**src/rtl/i2c_pkg.sv**
```systemverilog
// Shared I2C definitions: address width, R/W bit encoding and the target state enum.
package i2c_pkg;

    localparam int unsigned I2C_ADDR_W = 7;
    localparam logic        I2C_WRITE  = 1'b0;
    localparam logic        I2C_READ   = 1'b1;

    typedef enum logic [2:0] {
        StIdle,
        StAddr,
        StAddrAck,
        StRxData,
        StRxAck,
        StTxData,
        StTxAck,
        StWaitStop
    } i2c_state_e;

endpackage

```
**src/rtl/i2c_target_if.sv**
```systemverilog
// Bus pins plus parallel byte side of the I2C target endpoint.
interface i2c_target_if;

    logic       scl_in;
    logic       sda_in;
    logic       sda_out;
    logic [7:0] tx_data;
    logic       tx_req;
    logic [7:0] rx_data;
    logic       rx_valid;
    logic       busy;

    modport slave (
        input  scl_in, sda_in, tx_data,
        output sda_out, tx_req, rx_data, rx_valid, busy
    );

    modport master (
        output scl_in, sda_in, tx_data,
        input  sda_out, tx_req, rx_data, rx_valid, busy
    );

endinterface

```
**src/rtl/i2c_sync_edge.sv**
```systemverilog
// Two-flop synchronizer for an asynchronous bus line with rise/fall detection.
module i2c_sync_edge (
    input  logic i2c_core_clk,
    input  logic rst_n,
    input  logic d_i,
    output logic level_o,
    output logic rise_o,
    output logic fall_o
);

    logic [2:0] sync_q, sync_d;

    always_comb begin
        sync_d = {sync_q[1:0], d_i};
    end

    // Reset to 1: an idle I2C bus is pulled high, so no edge is seen on release.
    always_ff @(posedge i2c_core_clk or negedge rst_n) begin
        if (!rst_n) begin
            sync_q <= 3'b111;
        end else begin
            sync_q <= sync_d;
        end
    end

    assign level_o = sync_q[1];
    assign rise_o  = sync_q[1] & ~sync_q[2];
    assign fall_o  = ~sync_q[1] & sync_q[2];

endmodule

```
**src/rtl/i2c_target.sv**
```systemverilog
// I2C target endpoint: fixed address match, unlimited write bytes to rx_data, read bytes from tx_data.
module i2c_target
    import i2c_pkg::*;
#(
    parameter logic [I2C_ADDR_W-1:0] TARGET_ADDR = 7'b1101011
) (
    input  logic         i2c_core_clk,
    input  logic         rst_n,
    i2c_target_if.slave  bus
);

    logic scl_lvl, scl_rise, scl_fall;
    logic sda_lvl, sda_rise, sda_fall;
    logic start_det, stop_det;

    i2c_sync_edge u_scl_sync (
        .i2c_core_clk (i2c_core_clk),
        .rst_n        (rst_n),
        .d_i          (bus.scl_in),
        .level_o      (scl_lvl),
        .rise_o       (scl_rise),
        .fall_o       (scl_fall)
    );

    i2c_sync_edge u_sda_sync (
        .i2c_core_clk (i2c_core_clk),
        .rst_n        (rst_n),
        .d_i          (bus.sda_in),
        .level_o      (sda_lvl),
        .rise_o       (sda_rise),
        .fall_o       (sda_fall)
    );

    assign start_det = sda_fall & scl_lvl;
    assign stop_det  = sda_rise & scl_lvl;

    i2c_state_e state_q, state_d;
    logic [7:0] shift_q, shift_d;
    logic [2:0] cnt_q, cnt_d;
    logic       done_q, done_d;
    logic       rw_q, rw_d;
    logic       nack_q, nack_d;
    logic       sda_out_q, sda_out_d;
    logic [7:0] rx_data_q, rx_data_d;
    logic       rx_valid_q, rx_valid_d;
    logic       tx_req_q, tx_req_d;
    logic       busy_q, busy_d;

    always_comb begin
        state_d    = state_q;
        shift_d    = shift_q;
        cnt_d      = cnt_q;
        done_d     = done_q;
        rw_d       = rw_q;
        nack_d     = nack_q;
        sda_out_d  = sda_out_q;
        rx_data_d  = rx_data_q;
        rx_valid_d = 1'b0;
        tx_req_d   = 1'b0;
        busy_d     = busy_q;

        if (stop_det) begin
            state_d   = StIdle;
            sda_out_d = 1'b1;
            busy_d    = 1'b0;
            cnt_d     = 3'd0;
            done_d    = 1'b0;
        end else if (start_det) begin
            state_d   = StAddr;
            sda_out_d = 1'b1;
            cnt_d     = 3'd0;
            done_d    = 1'b0;
        end else begin
            case (state_q)
                StAddr, StRxData: begin
                    // done_q marks the 8th rise so the byte is consumed on the following fall.
                    if (scl_rise) begin
                        shift_d = {shift_q[6:0], sda_lvl};
                        cnt_d   = cnt_q + 3'd1;
                        if (cnt_q == 3'd7) done_d = 1'b1;
                    end else if (scl_fall && done_q) begin
                        done_d = 1'b0;
                        if (state_q == StAddr) begin
                            if (shift_q[7:1] == TARGET_ADDR) begin
                                rw_d      = shift_q[0];
                                sda_out_d = 1'b0;
                                busy_d    = 1'b1;
                                state_d   = StAddrAck;
                            end else begin
                                sda_out_d = 1'b1;
                                busy_d    = 1'b0;
                                state_d   = StWaitStop;
                            end
                        end else begin
                            rx_data_d  = shift_q;
                            rx_valid_d = 1'b1;
                            sda_out_d  = 1'b0;
                            state_d    = StRxAck;
                        end
                    end
                end
                StAddrAck: begin
                    if (scl_fall) begin
                        cnt_d = 3'd0;
                        if (rw_q == I2C_READ) begin
                            tx_req_d  = 1'b1;
                            shift_d   = bus.tx_data;
                            sda_out_d = bus.tx_data[7];
                            state_d   = StTxData;
                        end else begin
                            sda_out_d = 1'b1;
                            state_d   = StRxData;
                        end
                    end
                end
                StRxAck: begin
                    if (scl_fall) begin
                        sda_out_d = 1'b1;
                        state_d   = StRxData;
                    end
                end
                StTxData: begin
                    if (scl_rise) begin
                        cnt_d = cnt_q + 3'd1;
                        if (cnt_q == 3'd7) done_d = 1'b1;
                    end else if (scl_fall) begin
                        if (done_q) begin
                            done_d    = 1'b0;
                            sda_out_d = 1'b1;
                            state_d   = StTxAck;
                        end else begin
                            shift_d   = {shift_q[6:0], 1'b0};
                            sda_out_d = shift_q[6];
                        end
                    end
                end
                StTxAck: begin
                    if (scl_rise) begin
                        nack_d = sda_lvl;
                    end else if (scl_fall) begin
                        if (!nack_q) begin
                            tx_req_d  = 1'b1;
                            shift_d   = bus.tx_data;
                            sda_out_d = bus.tx_data[7];
                            cnt_d     = 3'd0;
                            state_d   = StTxData;
                        end else begin
                            sda_out_d = 1'b1;
                            state_d   = StWaitStop;
                        end
                    end
                end
                default: begin
                end
            endcase
        end
    end

    always_ff @(posedge i2c_core_clk or negedge rst_n) begin
        if (!rst_n) begin
            state_q    <= StIdle;
            shift_q    <= 8'h00;
            cnt_q      <= 3'd0;
            done_q     <= 1'b0;
            rw_q       <= I2C_WRITE;
            nack_q     <= 1'b0;
            sda_out_q  <= 1'b1;
            rx_data_q  <= 8'h00;
            rx_valid_q <= 1'b0;
            tx_req_q   <= 1'b0;
            busy_q     <= 1'b0;
        end else begin
            state_q    <= state_d;
            shift_q    <= shift_d;
            cnt_q      <= cnt_d;
            done_q     <= done_d;
            rw_q       <= rw_d;
            nack_q     <= nack_d;
            sda_out_q  <= sda_out_d;
            rx_data_q  <= rx_data_d;
            rx_valid_q <= rx_valid_d;
            tx_req_q   <= tx_req_d;
            busy_q     <= busy_d;
        end
    end

    assign bus.sda_out  = sda_out_q;
    assign bus.rx_data  = rx_data_q;
    assign bus.rx_valid = rx_valid_q;
    assign bus.tx_req   = tx_req_q;
    assign bus.busy     = busy_q;

endmodule

```
**src/flat_wrapper.sv**
```systemverilog
// flat-port wrapper written by rule: the top's interface ports become plain ports
module i2c_target_flat import i2c_pkg::*;
#(
    parameter logic [I2C_ADDR_W-1:0] TARGET_ADDR = 7'b1101011
)
  (i2c_core_clk, rst_n, bus_scl_in, bus_sda_in, bus_tx_data, bus_sda_out, bus_tx_req, bus_rx_data, bus_rx_valid, bus_busy);
  i2c_target_if bus_i ();
  input  logic i2c_core_clk;
  input  logic rst_n;
  input wire logic [$bits(bus_i.scl_in)-1:0] bus_scl_in;
  input wire logic [$bits(bus_i.sda_in)-1:0] bus_sda_in;
  input wire logic [$bits(bus_i.tx_data)-1:0] bus_tx_data;
  output wire logic [$bits(bus_i.sda_out)-1:0] bus_sda_out;
  output wire logic [$bits(bus_i.tx_req)-1:0] bus_tx_req;
  output wire logic [$bits(bus_i.rx_data)-1:0] bus_rx_data;
  output wire logic [$bits(bus_i.rx_valid)-1:0] bus_rx_valid;
  output wire logic [$bits(bus_i.busy)-1:0] bus_busy;
  assign bus_i.scl_in = bus_scl_in;
  assign bus_i.sda_in = bus_sda_in;
  assign bus_i.tx_data = bus_tx_data;
  assign bus_sda_out = bus_i.sda_out;
  assign bus_tx_req = bus_i.tx_req;
  assign bus_rx_data = bus_i.rx_data;
  assign bus_rx_valid = bus_i.rx_valid;
  assign bus_busy = bus_i.busy;
  i2c_target #(.TARGET_ADDR(TARGET_ADDR)) u_core (.i2c_core_clk(i2c_core_clk), .rst_n(rst_n), .bus(bus_i));
endmodule
```
**config.mk**
```make
export PLATFORM = asap7
export DESIGN_NAME = i2c_target_flat
export DESIGN_NICKNAME = d
export VERILOG_FILES = /design/src/rtl/i2c_pkg.sv /design/src/rtl/i2c_target_if.sv /design/src/rtl/i2c_sync_edge.sv /design/src/rtl/i2c_target.sv /design/src/flat_wrapper.sv
export SDC_FILE = /design/constraint.sdc
export NUM_CORES = 1
export LEC_CHECK = 0
export ABC_CLOCK_PERIOD_IN_PS = 483
export BUFFER_PORTS_ARGS = -buffer_cell BUFx2_ASAP7_75t_R
export CAP_MARGIN = 20
export CORE_MARGIN = 1
export CORE_UTILIZATION = 50
export CORNER = WC
export DETAILED_ROUTE_END_ITERATION = 12
export HOLD_SLACK_MARGIN = 15.0
export MAX_ROUTING_LAYER = M5
export PLACE_DENSITY = 0.71
export SLEW_MARGIN = 40
export SYNTH_ARGS = -nofsm -noshare
export SYNTH_HDL_FRONTEND = slang
export SYNTH_HIERARCHICAL = 1
export SYNTH_MINIMUM_KEEP_SIZE = 0
export SYNTH_SLANG_ARGS = --single-unit
```
**constraint.sdc**
```tcl
# times in ps, capacitances in fF
create_clock -name i2c_core_clk -period 483 [get_ports i2c_core_clk]
set_clock_uncertainty 10 [all_clocks]
set_input_delay 24.15 -clock i2c_core_clk [delete_from_list [all_inputs] [get_ports i2c_core_clk]]
set_output_delay 24.15 -clock i2c_core_clk [all_outputs]
set_load 0.5 [all_outputs]
```
**asap7_excerpts/config.mk**
```make
# Excerpt of asap7/config.mk
# The design's config.mk overrides what is set with ?=.
export DONT_USE_CELLS          = *x1p*_ASAP7* *xp*_ASAP7*
export DONT_USE_CELLS          += SDF* ICG*
export IO_PLACER_H             ?= M4
export IO_PLACER_V             ?= M5
export PLACE_DENSITY ?= 0.60
export MIN_ROUTING_LAYER       ?= M2
export MIN_CLK_ROUTING_LAYER   ?= M4
export MAX_ROUTING_LAYER       ?= M7
```
**asap7_excerpts/tech.lef**
```lef
# Excerpt of asap7/lef/asap7_tech_1x_201209.lef
LAYER M2
  TYPE ROUTING ;
  DIRECTION HORIZONTAL ;
  WIDTH 0.018 ;
  PITCH 0.045 0.036 ;
END M2
LAYER M3
  TYPE ROUTING ;
  DIRECTION VERTICAL ;
  PITCH 0.036 ;
  WIDTH 0.018 ;
END M3
LAYER M4
  TYPE ROUTING ;
  DIRECTION HORIZONTAL ;
  PITCH 0.048 ;
  WIDTH 0.024 ;
END M4
LAYER M5
  TYPE ROUTING ;
  DIRECTION VERTICAL ;
  PITCH 0.048 ;
  WIDTH 0.024 ;
END M5
LAYER M6
  TYPE ROUTING ;
  DIRECTION HORIZONTAL ;
  PITCH 0.064 ;
  WIDTH 0.032 ;
END M6
LAYER M7
  TYPE ROUTING ;
  DIRECTION VERTICAL ;
  PITCH 0.064 ;
  WIDTH 0.032 ;
  TYPE ROUTING ;
  DIRECTION VERTICAL ;
END M7
# Excerpt of asap7/lef/asap7sc7p5t_28_R_1x_220121a.lef
SITE asap7sc7p5t
  CLASS CORE ;
  SIZE 0.054 BY 0.270 ;
END asap7sc7p5t
```
**asap7_excerpts/setRC.tcl**
```tcl
# Excerpt of asap7/setRC.tcl
# Resistance in kohm and capacitance in fF, per um of wire. Final timing uses extracted values instead.
set_layer_rc -layer M2 -resistance 4.62311E-02 -capacitance 1.84542E-01
set_layer_rc -layer M3 -resistance 3.63251E-02 -capacitance 1.53955E-01
set_layer_rc -layer M4 -resistance 2.03083E-02 -capacitance 1.89434E-01
set_layer_rc -layer M5 -resistance 1.93005E-02 -capacitance 1.71593E-01
set_layer_rc -layer M6 -resistance 1.18619E-02 -capacitance 1.76146E-01
set_layer_rc -layer M7 -resistance 1.25311E-02 -capacitance 1.47030E-01
set_wire_rc -signal -resistance 3.23151E-02 -capacitance 1.73323E-01
set_wire_rc -clock -resistance 5.13971E-02 -capacitance 1.44549E-01
```
**asap7_excerpts/cells.lib**
```liberty
/* An excerpt, not the whole library; the values are those that the flow read. Cells: for some kinds
   of gate, the type with the most instances after synthesis of the first run. It also covers part
   of the worst setup path after layout of the first run. Delay tables are given for some arcs of
   that path, cut to the rows and columns near its slews and loads. Of an arc's conditions, only
   those that set its delay on the path are kept. Units and nominal conditions, the same in each
   file, are given once. Everything else is left out. */
/* asap7/lib/NLDM/asap7sc7p5t_AO_RVT_SS_nldm_211120.lib.gz */
library (asap7sc7p5t_AO_RVT_SS_nldm_211120) {
  delay_model : table_lookup;
  capacitive_load_unit (1,ff);
  leakage_power_unit : "1pW";
  time_unit : "1ps";
  voltage_unit : "1V";
  nom_temperature : 100;
  nom_voltage : 0.63;
  operating_conditions (PVT_0P63V_100C) {
    process : 1;
    temperature : 100;
    voltage : 0.63;
  }
  cell (AO21x1_ASAP7_75t_R) {
    area : 0.08748;
    leakage_power () {
      value : 1595.57;
    }
    pin (Y) {
      direction : output;
      function : "(A1 * A2) + (B)";
    }
    pin (A1) {
      direction : input;
      capacitance : 0.514506;
      rise_capacitance : 0.514506;
      fall_capacitance : 0.50706;
    }
    pin (A2) {
      direction : input;
      capacitance : 0.528252;
      rise_capacitance : 0.528014;
      fall_capacitance : 0.528252;
    }
    pin (B) {
      direction : input;
      capacitance : 0.529141;
      rise_capacitance : 0.525341;
      fall_capacitance : 0.529141;
    }
  }
}
/* asap7/lib/NLDM/asap7sc7p5t_INVBUF_RVT_SS_nldm_220122.lib.gz */
library (asap7sc7p5t_INVBUF_RVT_SS_nldm_211120) {
  lu_table_template (delay_template_7x7_x1) {
    variable_1 : input_net_transition;
    variable_2 : total_output_net_capacitance;
  }
  cell (INVx1_ASAP7_75t_R) {
    area : 0.04374;
    leakage_power () {
      value : 707.158;
    }
    pin (Y) {
      direction : output;
      function : "!A";
    }
    pin (A) {
      direction : input;
      capacitance : 0.578766;
      rise_capacitance : 0.578766;
      fall_capacitance : 0.578112;
    }
  }
  cell (INVx3_ASAP7_75t_R) {
    area : 0.0729;
    pin (Y) {
      direction : output;
      function : "!A";
      timing () {
        related_pin : "A";
        timing_sense : negative_unate;
        timing_type : combinational;
        cell_fall (delay_template_7x7_x1) {
          index_1 ("80, 160, 320");
          index_2 ("1.44, 2.88, 5.76");
          values ( \
            "19.9924, 26.2912, 36.0137", \
            "26.8484, 35.6306, 49.2485", \
            "35.8842, 48.1267, 66.9776" \
          );
        }
      }
    }
    pin (A) {
      direction : input;
      capacitance : 1.64217;
      rise_capacitance : 1.64217;
      fall_capacitance : 1.6398;
    }
  }
}
/* asap7/lib/NLDM/asap7sc7p5t_OA_RVT_SS_nldm_211120.lib.gz */
library (asap7sc7p5t_OA_RVT_SS_nldm_211120) {
  lu_table_template (delay_template_7x7_x1) {
    variable_1 : input_net_transition;
    variable_2 : total_output_net_capacitance;
  }
  cell (OA21x2_ASAP7_75t_R) {
    area : 0.10206;
    leakage_power () {
      value : 2495.68;
    }
    pin (Y) {
      direction : output;
      function : "(A1 * B) + (A2 * B)";
      timing () {
        related_pin : "B";
        timing_sense : positive_unate;
        timing_type : combinational;
        when : "(A1 * !A2)";
        cell_rise (delay_template_7x7_x1) {
          index_1 ("10, 20, 40, 80");
          index_2 ("1.44, 2.88");
          values ( \
            "32.7354, 38.5181", \
            "35.238, 41.0318", \
            "40.1875, 45.9779", \
            "48.4416, 54.4008" \
          );
        }
      }
    }
    pin (A1) {
      direction : input;
      capacitance : 0.513005;
      rise_capacitance : 0.508331;
      fall_capacitance : 0.513005;
    }
    pin (A2) {
      direction : input;
      capacitance : 0.542924;
      rise_capacitance : 0.542924;
      fall_capacitance : 0.542145;
    }
    pin (B) {
      direction : input;
      capacitance : 0.531608;
      rise_capacitance : 0.531608;
      fall_capacitance : 0.525547;
    }
  }
}
/* asap7/lib/NLDM/asap7sc7p5t_SEQ_RVT_SS_nldm_220123.lib */
library (asap7sc7p5t_SEQ_RVT_SS_nldm_220123) {
  lu_table_template (delay_template_7x7) {
    variable_1 : input_net_transition;
    variable_2 : total_output_net_capacitance;
  }
  cell (DFFASRHQNx1_ASAP7_75t_R) {
    area : 0.37908;
    leakage_power () {
      value : 4004.39;
    }
    pin (QN) {
      direction : output;
      function : "IQN";
      timing () {
        related_pin : "CLK";
        timing_sense : non_unate;
        timing_type : rising_edge;
        cell_rise (delay_template_7x7) {
          index_1 ("20, 40, 80");
          index_2 ("5.76, 11.52");
          values ( \
            "124.919, 163.711", \
            "131.846, 170.7", \
            "142.748, 181.592" \
          );
        }
      }
    }
    pin (CLK) {
      direction : input;
      capacitance : 0.433982;
      rise_capacitance : 0.433982;
      fall_capacitance : 0.433396;
    }
    pin (D) {
      direction : input;
      capacitance : 0.527811;
      rise_capacitance : 0.527811;
      fall_capacitance : 0.521693;
    }
    pin (RESETN) {
      direction : input;
      capacitance : 0.704025;
      rise_capacitance : 0.704025;
      fall_capacitance : 0.701066;
    }
    pin (SETN) {
      direction : input;
      capacitance : 1.02641;
      rise_capacitance : 1.02641;
      fall_capacitance : 1.0259;
    }
    ff (IQN,IQNN) {
      clear : "!SETN";
      clocked_on : "CLK";
      next_state : "!D";
      preset : "!RESETN";
    }
  }
}
/* asap7/lib/NLDM/asap7sc7p5t_SIMPLE_RVT_SS_nldm_211120.lib.gz */
library (asap7sc7p5t_SIMPLE_RVT_SS_nldm_211120) {
  lu_table_template (delay_template_7x7_x1) {
    variable_1 : input_net_transition;
    variable_2 : total_output_net_capacitance;
  }
  cell (NAND2x1_ASAP7_75t_R) {
    area : 0.08748;
    leakage_power () {
      value : 1019.9;
    }
    pin (Y) {
      direction : output;
      function : "(!A) + (!B)";
      timing () {
        related_pin : "B";
        timing_sense : negative_unate;
        timing_type : combinational;
        cell_rise (delay_template_7x7_x1) {
          index_1 ("20, 40, 80");
          index_2 ("0.72, 1.44");
          values ( \
            "17.548, 22.3197", \
            "23.1055, 29.3877", \
            "30.7731, 39.3122" \
          );
        }
      }
    }
    pin (A) {
      direction : input;
      capacitance : 0.924899;
      rise_capacitance : 0.924899;
      fall_capacitance : 0.89242;
    }
    pin (B) {
      direction : input;
      capacitance : 0.924444;
      rise_capacitance : 0.924352;
      fall_capacitance : 0.924444;
    }
  }
  cell (OR4x1_ASAP7_75t_R) {
    area : 0.10206;
    pin (Y) {
      direction : output;
      function : "(A) + (B) + (C) + (D)";
      timing () {
        related_pin : "C";
        timing_sense : positive_unate;
        timing_type : combinational;
        cell_fall (delay_template_7x7_x1) {
          index_1 ("40, 80");
          index_2 ("1.44, 2.88");
          values ( \
            "68.4598, 78.5703", \
            "74.97, 85.1382" \
          );
        }
      }
    }
    pin (A) {
      direction : input;
      capacitance : 0.553988;
      rise_capacitance : 0.553988;
      fall_capacitance : 0.55117;
    }
    pin (B) {
      direction : input;
      capacitance : 0.50988;
      rise_capacitance : 0.503481;
      fall_capacitance : 0.50988;
    }
    pin (C) {
      direction : input;
      capacitance : 0.505853;
      rise_capacitance : 0.497947;
      fall_capacitance : 0.505853;
    }
    pin (D) {
      direction : input;
      capacitance : 0.524946;
      rise_capacitance : 0.515291;
      fall_capacitance : 0.524946;
    }
  }
}
```
=== After elaboration in Yosys (flattened, before gate mapping) ===
Cells that the tools add are included.

* Flip-flop bits (word level): 35
* Input port bits: 12
* Output and inout port bits: 12
* Logic and storage cells: 158

* $add $sub $neg: 1
* Equality and inequality tests: 32
* Muxes and demuxes: 79
* Bitwise logic cells: 14
* Reductions and logical operators: 19

{| class="wikitable"
|+ Operators by type and width
! kind !! number
|-
| 2-to-1 mux 8 bit || 9
|-
| 2-to-1 mux 3 bit || 21
|-
| 2-to-1 mux 1 bit || 42
|-
| case mux 8 bit (4 select lines) || 1
|-
| != test 4 x 1 -> 1 bit, second input constant || 7
|-
| case mux 3 bit (5 select lines) || 1
|-
| equality test 3 bit, second input constant || 4
|-
| != test 2 bit, second input constant || 6
|-
| != test 4 bit, second input constant || 3
|-
| AND reduction 12 bit || 1
|-
| AND reduction 6 bit || 2
|-
| != test 2 x 1 -> 1 bit, second input constant || 5
|-
| != test 5 x 1 -> 1 bit, second input constant || 2
|-
| AND reduction 10 bit || 1
|-
| case mux 3 bit (3 select lines) || 1
|-
| AND reduction 9 bit || 1
|-
| NOT 1 bit || 8
|-
| nonzero test 4 bit || 2
|-
| equality test 7 bit, second input constant || 1
|-
| AND reduction 7 bit || 1
|-
| nonzero test 7 bit || 1
|-
| bitwise AND 1 bit || 6
|-
| equality test 3 x 2 -> 1 bit, second input constant || 2
|-
| nonzero test 2 bit || 3
|-
| 13 further kinds || 14
|}

=== Depth between registers and ports, before layout ===
Gate-level depths: netlist of the first run.

* Depth after elaboration: 8
* Gate-level depth with buffers: 9
* Gate-level depth less buffers: 8

=== By module ===
Netlist of the first run, hierarchy kept.

{| class="wikitable"
|+ By module, submodules not included
! module !! instances !! cells an instance !! area each (µm²) !! sequential area each (µm²)
|-
| i2c_target || 1 || 201 || 26.856 || 10.993
|-
| i2c_sync_edge || 2 || 8 || 1.545 || 1.137
|}

=== Least setup slack after synthesis of the first run ===
Ideal clock, no wire load.

* Path kind: register to register
* Start: register u_core.u_scl_sync.sync_q[1]
* End: register u_core.rw_q
* Library setup time: 34.1 ps
* Arrival time: 421.0 ps
* Data required time: 438.9 ps
* Path slack: 17.9 ps
* Cell stages (with the launch flop): 9
* Buffers on the path: 0
* Period minus slack after synthesis: 465.1 ps
* Cells stage by stage: DFFASRHQNx1 INVx4 NOR2x1 INVx1 OR4x1 OR2x2 OR4x1 NAND2x1 OA21x2

* Word-level cells in the longest chain between the ends: 4
* Elaborated cells on any way between the ends: 10
* Classes of those cells: bitwise: 8; reduce/logical: 2

{| class="wikitable"
|+ Ends and longest elaborated chain
! element !! line !! source
|-
| start: declaration || i2c_sync_edge.sv:11 || <nowiki>logic [2:0] sync_q, sync_d;</nowiki>
|-
| start signal: assignment || i2c_sync_edge.sv:22 || <nowiki>sync_q <= sync_d;</nowiki>
|-
| NOT 1 bit || i2c_sync_edge.sv:28 || <nowiki>assign fall_o = ~sync_q[1] & sync_q[2];</nowiki>
|-
| bitwise AND 1 bit || i2c_sync_edge.sv:28 ||
|-
| net u_core.scl_fall || i2c_target.sv:12 || <nowiki>logic scl_lvl, scl_rise, scl_fall;</nowiki>
|-
| logical AND 1 bit || i2c_target.sv:81 || <nowiki>end else if (scl_fall && done_q) begin</nowiki>
|-
| AND reduction 7 bit (no source line) || -- ||
|-
| end signal: assignment || i2c_target.sv:177 || <nowiki>rw_q <= rw_d;</nowiki>
|-
| end: declaration || i2c_target.sv:41 || <nowiki>logic rw_q, rw_d;</nowiki>
|}

The timed path passes the listed nets, and every way through them passes these cells.
A chain may end at the register's enable or synchronous reset.

=== Worst setup path in the final report of the first run ===
* Start: register u_core.state_q[2]
* End: register u_core.rw_q

* Word-level cells in the longest chain between the ends: 3
* Elaborated cells on any way between the ends: 4
* Classes of those cells: eq/ne: 2; reduce/logical: 2

{| class="wikitable"
|+ Ends and longest elaborated chain
! element !! line !! source
|-
| start: declaration || i2c_target.sv:37 || <nowiki>i2c_state_e state_q, state_d;</nowiki>
|-
| start signal: assignment || i2c_target.sv:161 || <nowiki>state_q <= StIdle;</nowiki>
|-
| start signal: assignment || i2c_target.sv:173 || <nowiki>state_q <= state_d;</nowiki>
|-
| equality test 3 x 2 -> 1 bit / equality test 3 x 1 -> 1 bit (equally long branches) || i2c_target.sv:74, i2c_target.sv:83 ||
|-
| OR reduction 2 bit || i2c_target.sv:74 || <nowiki>case (state_q)</nowiki>
|-
| AND reduction 7 bit (no source line) (*) || -- ||
|}

Mark *: on every way between the ends. The rest lies on a longest branch, timed or not.

=== The excerpt's cells in the synthesized netlist of the first run ===
{| class="wikitable"
|+ Cells by type
! cell !! number !! area of all instances (µm²)
|-
| NAND2x1 || 36 || 3.149
|-
| DFFASRHQNx1 || 35 || 13.268
|-
| OA21x2 || 31 || 3.164
|-
| INVx1 || 21 || 0.919
|-
| AO21x1 || 12 || 1.050
|-
| OR4x1 || 8 || 0.816
|-
| INVx3 || 1 || 0.073
|-
| types not in the excerpt (23) || 73 || 7.509
|-
| all cells || 217 || 29.947
|}

=== Slew, load and delay along the final worst setup path of the first run ===
Extracted parasitics: loads include the wires, and delays are computed at the effective capacitance, not at the whole load.

* Path kind: register to register
* Clock arrival at the launching flip-flop: 74.2 ps

{| class="wikitable"
|+ Arc by arc
! cell !! pins !! edges !! wire delay to the input (ps) !! input transition (ps) !! output load (fF) !! cell delay (ps)
|-
| DFFASRHQNx1 || CLK->QN || rise->rise || 0.0 || 45.2 || 6.51 || 137.7
|-
| INVx3 || A->Y || rise->fall || 1.1 || 114.4 || 5.13 || 38.9
|-
| OR4x1 || C->Y || fall->fall || 0.6 || 45.3 || 1.54 || 70.0
|-
| OR2x2 || B->Y || fall->fall || 0.1 || 32.9 || 4.59 || 52.9
|-
| OR4x1 || A->Y || fall->fall || 0.5 || 34.6 || 2.79 || 71.6
|-
| NAND2x1 || B->Y || fall->rise || 0.1 || 44.0 || 0.66 || 23.3
|-
| OA21x2 || B->Y || rise->rise || 0.1 || 31.1 || 0.62 || 34.7
|}

* Arrival time: 505.7 ps
* Data required time: 521.9 ps
* Path slack: 16.3 ps

==> metrics.yaml, run 1 <==
path_clk_slew_ps: 50
setup_tns_ps: 0
fillers: 322
wl_um: 552
m2_usage_pct: 17.0
path_cells: "INVx3 > OR4x1 > OR2x2 > OR4x1 > NAND2x1 > OA21x2"
cpLargestDelayFamily: "simple AND/OR/NAND/NOR gates"
synth_top_area_share_pct: 44.3
io_buffer_count: 23
clk_latency_ps: 77
rr_worst_depth: 6
use_m3_pct: 14.7
vias: 2216
die_w_um: 9.74
m4_usage_pct: 1.94
startpoint_type: "flip-flop"
clock_power_share_pct: 14.6
drtIter0Drc: 42
core_area_um2: 58.0
synth_cell_types: 30
fin_crit_ps: 467
hold_viol_final: 0
cpMaxStageDelayCell: "DFFASRHQNx1"
fin_area_um2: 37.1
placedInstanceArea_um2: 34.9
hpwl_um: 407
cp_max_fo: 7
grt_pass1_wl_um: 911
ant_nets: 0
holdBufCountCts: 18
grt.overflow.total: 0
crit_arrival_ps: 506
critPathMaxStageDelay_ps: 138
power.share.sequential_pct: 32.9
wl_per_cell_um: 1.52
drv_slew: 0
grt_setup_unrepaired: "no"
yosysSeqAreaShare_pct: 44.3
syn_area_um2: 29.9
hold_class: "primary input to flip-flop"
synth_seq_cells: 35
fmax_mhz: 2140
die_h_um: 9.74
min_path_cells: 4
worstSetupPathDepth: 6
areaGrowthSynthToFinish_pct: 23.8
viasPerCell: 6.12
p_comb_share_pct: 52.5
worst-slew-pin-transition_ps: 144
p_int_w: 0.000171
dieArea_um2: 94.8
num_rows: 28
crit_type: "flip-flop to flip-flop"
start_util_pct: 51.7
switching_share_pct: 39.4
crit_required_ps: 522
cts_resized: 0
setup-violations-final: 0
grt_usage_pct: 9.55
syn_inst: 217
io_pins: 24
p_leak_nw: 363
cts_made_buffers: 5
cts.sinks: 35
ys_warn_count: 35
period_share_pct: 96.6
power_density_mw_per_mm2: 7650
grt_pass1_vias: 1973
final_nets: 318
syn_avg_cell_area_um2: 0.138
synth_top_cell_by_area: "DFFASRHQNx1"
root_buffer: "BUFx2"
irDropWorstVdd_mv: 1.80
gp_congestion: 0.559
cts_buffer_depth: 2
max-slew-margin-rel_pct: 55.1
busiest_layer: "M2"
cts_tree: "built"
grt_max_degree: 22
dr.pass1.iters: 2
crit_top_cell: "OR4x1"
cts_setup_buffers: 0
synth_area_leaders: "DFFASRHQNx1 44%, OA21x2 11%, NAND2x1 11%"
maxCapViolCount: 0
drc: 0
worstSetupEndpointType: "flip-flop"
htreeDepth: 2
status: "finished clean"
drive_gt1_share_pct: 38.9
p_total_w: 0.000283
critPathBufInv: 1
r2r_slack_ps: 16
antennaDiodeCount: 0
switchingPower_w: 0.000112
## metrics by stage
stage	utilization (%)	instances	hold slack, ps	worst slack (ps)
2_1_floorplan	-	249	-28.7	17.9
3_3_place_gp	59.8	333	20.9	13.8
3_5_place_dp	60.1	335	21.1	28.2
4_1_cts	63.7	360	15.3	19.5
5_1_grt	63.9	362	16.2	5.01
6_report	63.9	362	22.6	16.3
## cells in the mapped netlist (all sizes together)
| cell type | n |
|---|---|
| AOI211 | 1 |
| AND2 | 9 |
| OAI22 | 1 |
| AO21 | 12 |
| OAI21 | 6 |
| NAND2 | 36 |
| NOR3 | 1 |
| OR4 | 8 |
| TIEHI | 3 |
| INV | 26 |
| NOR2 | 9 |
| OA31 | 1 |
| AND3 | 7 |
| DFFASRHQN | 35 |
| OA21 | 31 |
| AND4 | 3 |
| AO32 | 3 |
| OR2 | 2 |
| OA211 | 3 |
| OR3 | 8 |
| AOI21 | 1 |
| AO221 | 1 |
| BUF | 10 |
## worst reg2reg max path: cells and delay by family (launching register included)
family	cells	stage delay [ps]
buffers and inverters	1	40
AND/OR/NAND/NOR	4	219
flip-flops	1	138
AO/OA/AOI/OAI	1	35
## power groups by stage
stage,registers (W),logic (W),clock network (W)
finish,0.0000932,0.000149,0.0000414
global route,0.0000946,0.000156,0.0000441
CTS,0.0000930,0.000148,0.0000417
detailed placement,0.0000945,0.000146,0
global placement,0.0000947,0.000143,0
floorplan,0.0000918,0.000127,0
## final timing paths
path	from	end
hold / removal	bus_tx_data[2]	u_core/shift_q[2]$_DFFE_PN0P_
setup reg to reg	u_core/state_q[2]$_DFFE_PN0P_	u_core/rw_q$_DFFE_PN0P_
setup / recovery	u_core/state_q[2]$_DFFE_PN0P_	u_core/rw_q$_DFFE_PN0P_
max in group asynchronous	rst_n	u_core/u_sda_sync/sync_q[1]$_DFF_PN1_
hold reg to reg	u_core/u_scl_sync/sync_q[0]$_DFF_PN1_	u_core/u_scl_sync/sync_q[1]$_DFF_PN1_
min in group asynchronous	rst_n	u_core/state_q[2]$_DFFE_PN0P_
## state kept, by name, summed over array words and instances (netlist names), 3 cells and up
name and cells:
u_core/state_q 3, u_core/u_sda_sync/sync_q 3, u_core/bus.rx_data 8, u_core/shift_q 8, u_core/u_scl_sync/sync_q 3, u_core/cnt_q 3
## per-layer routing
metal | part of all wire, % | vias up | wire (um)
M1 | - | 864 | -
M2 | 40 | 1216 | 220
M3 | 51 | 122 | 280
M4 | 6.9 | 14 | 38
M5 | 2.2 | 0 | 12
M6 | 0 | 0 | 0
M7 | 0 | - | 0
## final cells by class
cell class	count	area (um2)	share of cell area [%]
tie	35	1.53	4.13
inverter	26	1.33	3.58
timing repair buffer	60	4.40	11.9
clock buffer	7	0.744	2.01
multi-input combinational	143	14.2	38.2
tap	56	1.63	4.41
sequential	35	13.3	35.8
## placed cells by master, fill, tap and decap left out
master       instances
INVx2                1
BUFx8                1
NOR3x2               1
OR3x1                8
BUFx2               63
AND4x1               3
AND2x4               2
OA31x2               1
INVx5                1
DFFASRHQNx1         35
AND3x1               7
AO21x1              12
NAND2x1             36
AOI211x1             1
OA21x2              31
BUFx3                2
INVx4                2
AO221x1              1
AOI21x1              1
OR2x2                2
OAI22x1              1
OAI21x1              6
OR4x1                8
INVx1               21
AO32x1               3
OA211x2              3
INVx3                1
BUFx10               1
TIEHIx1             35
NOR2x1               9
AND2x2               7
## cell families after synthesis
logic type      count (synthesis)  share of synthesized area, %
simple gates                   83                          25.9
compound gates                 60                          21.4
buf+inv                        36                          7.98
flops                          35                          44.3
other cells                     3                         0.438
Note: power is estimated with default switching activity, not from simulation.
==> run 2: changes to the inputs <==
- PLACE_DENSITY: 0.71 -> 0.83
==> run 2 against run 1 <==
Total power up 0.31%. Sequential share of layout area up 0.26 points. Combinational power about the same. Non-clock buffer count down 5. Design area down 0.71%. Sequential power down 0.4%. Worst setup slack better by 1.5 ps. Critical path depth unchanged. Highest routed layer unchanged. Global-route usage down 0.47 points.
==> metrics.yaml, run 2 (synthesis gave the netlist of run 1 again) <==
drv_slew: 0  # unchanged
crit_top_cell: "OR4x1"
rr_worst_depth: 6  # unchanged
core_area_um2: 58.0  # unchanged
final_cell_mix: "56 x BUFx2, 36 x NAND2x1, 35 x DFFASRHQNx1, 35 x TIEHIx1, 31 x OA21x2"
die_h_um: 9.74  # unchanged
p_leak_nw: 360  # -0.73%
placedInstanceArea_um2: 34.6  # -0.79%
io_pins: 24  # unchanged
power_density_mw_per_mm2: 7730  # +1.0%
path_clk_slew_ps: 56  # +6 ps
crit_required_ps: 524  # +2 ps
crit_arrival_ps: 507  # about the same
num_rows: 28  # unchanged
fin_area_um2: 36.8  # -0.71%
cp_max_fo: 10  # +3
worstSetupPathDepth: 6  # unchanged
cts.sinks: 35  # unchanged
wl_um: 525  # -4.9%
startpoint_type: "flip-flop"
fillers: 342  # +6.2%
grt_max_degree: 36  # +64%
drive_gt1_share_pct: 38.1  # -0.81 points
grt_pass1_wl_um: 866  # -4.9%
cts_setup_buffers: 0  # unchanged
root_buffer: "BUFx2"
start_util_pct: 51.7  # unchanged
htreeDepth: 2  # unchanged
worst-slew-pin-transition_ps: 166  # +22.3 ps
fin_crit_ps: 465  # -1.48 ps
drc: 0  # unchanged
grt_setup_unrepaired: "no"
critPathBufInv: 1  # unchanged
maxCapViolCount: 0  # unchanged
io_buffer_count: 23  # unchanged
path_cells: "INVx3 > OR4x1 > OR2x2 > OR4x1 > NAND2x1 > OA21x2"
ant_nets: 0  # unchanged
grt_pass1_vias: 1949  # -1.2%
grt.overflow.total: 0  # unchanged
cts_resized: 0  # unchanged
viasPerCell: 6.21  # +1.4%
hpwl_um: 387  # -4.9%
fmax_mhz: 2150  # +0.32%
dr.pass1.iters: 3  # +1
gp_congestion: 0.538  # -3.7%
hold_slack_ps: 13.0  # -9.61 ps
dieArea_um2: 94.8  # unchanged
setup-violations-final: 0  # unchanged
die_w_um: 9.74  # unchanged
clk_latency_ps: 79  # +2 ps
period_share_pct: 96.3  # -0.31 points
max-slew-margin-rel_pct: 48.1  # -7.0 points
cts_buffer_depth: 2  # unchanged
dp_slack_ps: 29.6  # +1.41 ps
wl_per_cell_um: 1.47  # -3.8%
hold_class: "primary input to async pin"
hold_viol_final: 0  # unchanged
setup_tns_ps: 0  # unchanged
irDropWorstVdd_mv: 1.93  # +7.3%
worstSetupEndpointType: "flip-flop"
layout_commonest_cell: "BUFx2"
final_nets: 313  # -1.6%
critPathMaxStageDelay_ps: 135  # -3 ps
drtIter0Drc: 62  # +48%
cts_made_buffers: 5  # unchanged
cpLargestDelayFamily: "simple AND/OR/NAND/NOR gates"
status: "finished clean"
vias: 2222  # +0.27%
cts_tree: "built"
crit_type: "flip-flop to flip-flop"
areaGrowthSynthToFinish_pct: 22.9
cpMaxStageDelayCell: "DFFASRHQNx1"
post-route-worst-setup-slack_ps: 17.7  # +1.48 ps
grt_usage_pct: 9.07  # -0.47 points
antennaDiodeCount: 0  # unchanged
## run 2: cell count changes in the layout (fill, tap and decap cells not counted)
| cell | before | now |
|---|---|---|
| INVx3 | 1 | 2 |
| BUFx2 | 63 | 56 |
| BUFx3 | 2 | 4 |
## run 2: report_power, final
part	total, W	internal [W]	switching, W	leakage (nW)
registers	0.0000928	0.0000746	0.0000182	78.6
logic	0.000147	0.0000745	0.0000722	268
clock network	0.0000446	0.0000212	0.0000233	13.3
## run 2: area by class of cell
type / count / area, um2 / area share (%)
sequential: 35 / 13.3 / 36.1
tie: 35 / 1.53 / 4.16
clock buffer: 7 / 0.744 / 2.02
clock inverter: 1 / 0.0729 / 0.198
timing repair buffer: 55 / 4.07 / 11.1
multi-input combinational: 143 / 14.2 / 38.5
tap: 56 / 1.63 / 4.44
inverter: 26 / 1.33 / 3.61
## run 2: final timing paths
kind                                                         end  slack, ps                                  start
max reg2reg                              u_core/rw_q$_DFFE_PN0P_         18          u_core/state_q[2]$_DFFE_PN0P_
max                                      u_core/rw_q$_DFFE_PN0P_         18          u_core/state_q[2]$_DFFE_PN0P_
min                                  u_core/cnt_q[2]$_DFFE_PN0P_         13                                  rst_n
min reg2reg                u_core/u_sda_sync/sync_q[1]$_DFF_PN1_         59  u_core/u_sda_sync/sync_q[0]$_DFF_PN1_
max in group asynchronous  u_core/u_sda_sync/sync_q[2]$_DFF_PN1_        357                                  rst_n
min in group i2c_core_clk          u_core/shift_q[5]$_DFFE_PN0P_         21                         bus_tx_data[5]
## run 2: stage by stage
step / power (W) / instances / util (%)
CTS: 0.000283 / 357 / 63.3
global route: 0.000294 / 358 / 63.5
floorplan: 0.000219 / 249 / -
global placement: 0.000235 / 329 / 59.3
detailed placement: 0.000238 / 331 / 59.7
finish: 0.000284 / 358 / 63.5
## run 2: what timing repair did
item                                    4_1_cts  5_1_grt
hold endpoints to repair                     45       28
hold buffers                                 18        1
endpoints found under the setup margin        0        0
## run 2: layer usage
metal	vias up	track usage, %	routed length, um
M5	0	2.59	18
M6	0	-	0
M1	855	-	-
M4	21	1.94	51
M7	-	-	0
M2	1204	16.7	206
M3	142	12.9	248
## run 2: worst min-delay path, cell delays in order
cell,delay [ps]
BUFx2,19
BUFx2,23
BUFx3,21
BUFx3,74
==> run 3: changes to the inputs <==
- CORE_UTILIZATION: 50 -> 59
- PLACE_DENSITY: 0.83 -> 0.93
==> run 3 against run 2 <==
Fmax decreased by 3.6%. Worst setup slack worse by 17 ps. Clock power fell by 7.0%. Sequential share of layout area decreased by 1.1 points. Critical path depth grew 1. Register-to-register slack got worse by 17 ps. First-iteration DRC count fell by 42%. Die area fell by 12%. Wire length increased by 9.3%. Worst hold slack improved by 12 ps.
==> metrics.yaml, run 3 (synthesis gave the netlist of run 1 again) <==
final_cells: 369  # +3.1%
grt_usage_pct: 11.2  # +2.1 points
clk_latency_ps: 76  # -3 ps
antennaDiodeCount: 0  # unchanged
vias: 2254  # +1.4%
final_nets: 329  # +5.1%
hold_class: "primary input to flip-flop"
cts_tree: "built"
irDropWorstVdd_mv: 2.30  # +19%
cts_buffer_depth: 2  # unchanged
dieArea_um2: 83.2  # -12%
drive_gt1_share_pct: 41.0  # +2.9 points
critPathBufInv: 2  # +1
final_cell_mix: "69 x BUFx2, 36 x NAND2x1, 35 x DFFASRHQNx1, 35 x TIEHIx1, 31 x OA21x2"
io_buffer_count: 23  # unchanged
wl_um: 574  # +9.3%
status: "finished clean"
start_util_pct: 60.3  # +8.6 points
min_from: "bus_tx_data[5]"
grt_setup_unrepaired: "yes"
wl_per_cell_um: 1.56  # +6.1%
power_density_mw_per_mm2: 7730  # about the same
r2r_slack_ps: 0.4  # -17 ps
drc: 0  # unchanged
fin_crit_ps: 483  # +17.3 ps
path_clk_slew_ps: 49  # -7 ps
maxCapViolCount: 0  # unchanged
startpoint_type: "flip-flop"
fin_area_um2: 38.0  # +3.2%
busiest_layer: "M3"
crit_top_cell: "OR4x1"
max-slew-margin-rel_pct: 64.6  # +16 points
dp_slack_ps: -2.95  # -32.6 ps
cts_made_buffers: 5  # unchanged
min_path_cells: 4
timing.rr.end: "u_core/rw_q$_DFFE_PN0P_"
placedCellCount: 329  # -0.60%
drv_slew: 0  # unchanged
io_pins: 24  # unchanged
root_buffer: "BUFx2"
m2_usage_pct: 17.6  # +0.81 points
drtIter0Drc: 36  # -42%
grt.overflow.total: 0  # unchanged
core_area_um2: 49.7  # -14%
grt_max_degree: 26  # -28%
fmax_mhz: 2070  # -3.6%
crit_arrival_ps: 519  # +12 ps
grt_pass1_wl_um: 938  # +8.3%
placedInstanceArea_um2: 34.6  # about the same
die_w_um: 9.12  # -6.3%
timing.rr.start: "u_core/state_q[2]$_DFFE_PN0P_"
layout_commonest_cell: "BUFx2"
critPathMaxStageDelay_ps: 124  # -11 ps
gp_congestion: 0.562  # +4.5%
setup-violations-final: 0  # unchanged
path_cells: "INVx3 > BUFx2 > OR4x1 > OR2x2 > OR4x1 > NAND2x1 > OA21x2"
viasPerCell: 6.11  # -1.6%
use_m3_pct: 19.6  # +6.7 points
cp_max_fo: 7  # -3
rr_worst_depth: 7  # +1
crit_type: "flip-flop to flip-flop"
m4_usage_pct: 2.39  # +0.45 points
dr.pass1.iters: 3  # unchanged
htreeDepth: 2  # unchanged
crit_required_ps: 519  # -5 ps
hpwl_um: 404  # +4.4%
period_share_pct: 99.9  # +3.6 points
p_leak_nw: 383  # +6.4%
post-route-worst-setup-slack_ps: 0.413  # -17.3 ps
die_h_um: 9.12  # -6.3%
ant_nets: 0  # unchanged
cpMaxStageDelayCell: "DFFASRHQNx1"
num_rows: 26  # -7.1%
cpLargestDelayFamily: "simple AND/OR/NAND/NOR gates"
cts.sinks: 35  # unchanged
hold_slack_ps: 24.6  # +11.6 ps
holdPathEnd: "u_core/shift_q[5]$_DFFE_PN0P_"
worst-slew-pin-transition_ps: 113  # -52.7 ps
fillers: 223  # -35%
grt_pass1_vias: 2042  # +4.8%
hold_viol_final: 0  # unchanged
areaGrowthSynthToFinish_pct: 26.9
worstSetupEndpointType: "flip-flop"
## run 3: cell types whose count changed in the layout (fill, tap and decap cells not counted), sizes merged
cell / previous run / this run
BUF: 62 / 78
INV: 27 / 26
## run 3: how the worst max path moves through the flow
stage / endpoint / cells after the start / start / slack (ps)
finish: u_core/rw_q$_DFFE_PN0P_ / 7 / u_core/state_q[2]$_DFFE_PN0P_ / 0.4
global placement: u_core/shift_q[4]$_DFFE_PN0P_ / 7 / u_core/state_q[2]$_DFFE_PN0P_ / 23
global route: u_core/rw_q$_DFFE_PN0P_ / 7 / u_core/state_q[2]$_DFFE_PN0P_ / -5
CTS: u_core/shift_q[6]$_DFFE_PN0P_ / 9 / u_core/state_q[2]$_DFFE_PN0P_ / 1
detailed placement: u_core/shift_q[5]$_DFFE_PN0P_ / 8 / u_core/state_q[0]$_DFFE_PN0P_ / -3
floorplan: u_core/rw_q$_DFFE_PN0P_ / 8 / u_core/u_scl_sync/sync_q[1]$_DFF_PN1_ / 18
## run 3: metrics by stage
step           setup TNS, ps  utilization, %  power [W]
5_1_grt                -4.87            76.5   0.000304
3_3_place_gp               0            69.3   0.000235
3_5_place_dp           -4.64            69.7   0.000239
6_report                   0            76.5   0.000294
2_1_floorplan              0               -   0.000219
4_1_cts                    0            74.3   0.000284
## run 3: worst min-delay path: stages
cell and delay (ps):
BUFx2 24, BUFx2 27, OA21x2 34, OA21x2 34
## run 3: cell type report
class                           instances  area (um2)  area share [%]
Tie cell                               35        1.53            4.03
Tap cell                               52        1.52            3.99
Inverter                               26        1.33            3.49
Sequential cell                        35        13.3            34.9
Clock buffer                            7       0.744            1.96
Multi-Input combinational cell        143        14.2            37.3
Timing Repair Buffer                   71        5.45            14.4
## run 3: power by group
group | switching, W | internal, W | leakage [nW]
clock | 0.0000210 | 0.0000205 | 12.3
sequential | 0.0000152 | 0.0000746 | 78.6
combinational | 0.0000790 | 0.0000831 | 292
## run 3: routing by layer
metal / up-vias / routed length, um
M7: - / 0
M6: 0 / 0
M5: 0 / 13
M4: 16 / 49
M3: 134 / 312
M2: 1218 / 199
M1: 886 / -
## run 3: timing repair
item | in CTS | in global routing
pin swaps | 0 | 1
endpoints found under the hold margin | 34 | 1
hold buffers | 19 | 1
gates resized for setup | 1 | 2
setup endpoints to repair | 3 | 3
setup buffers | 2 | 9
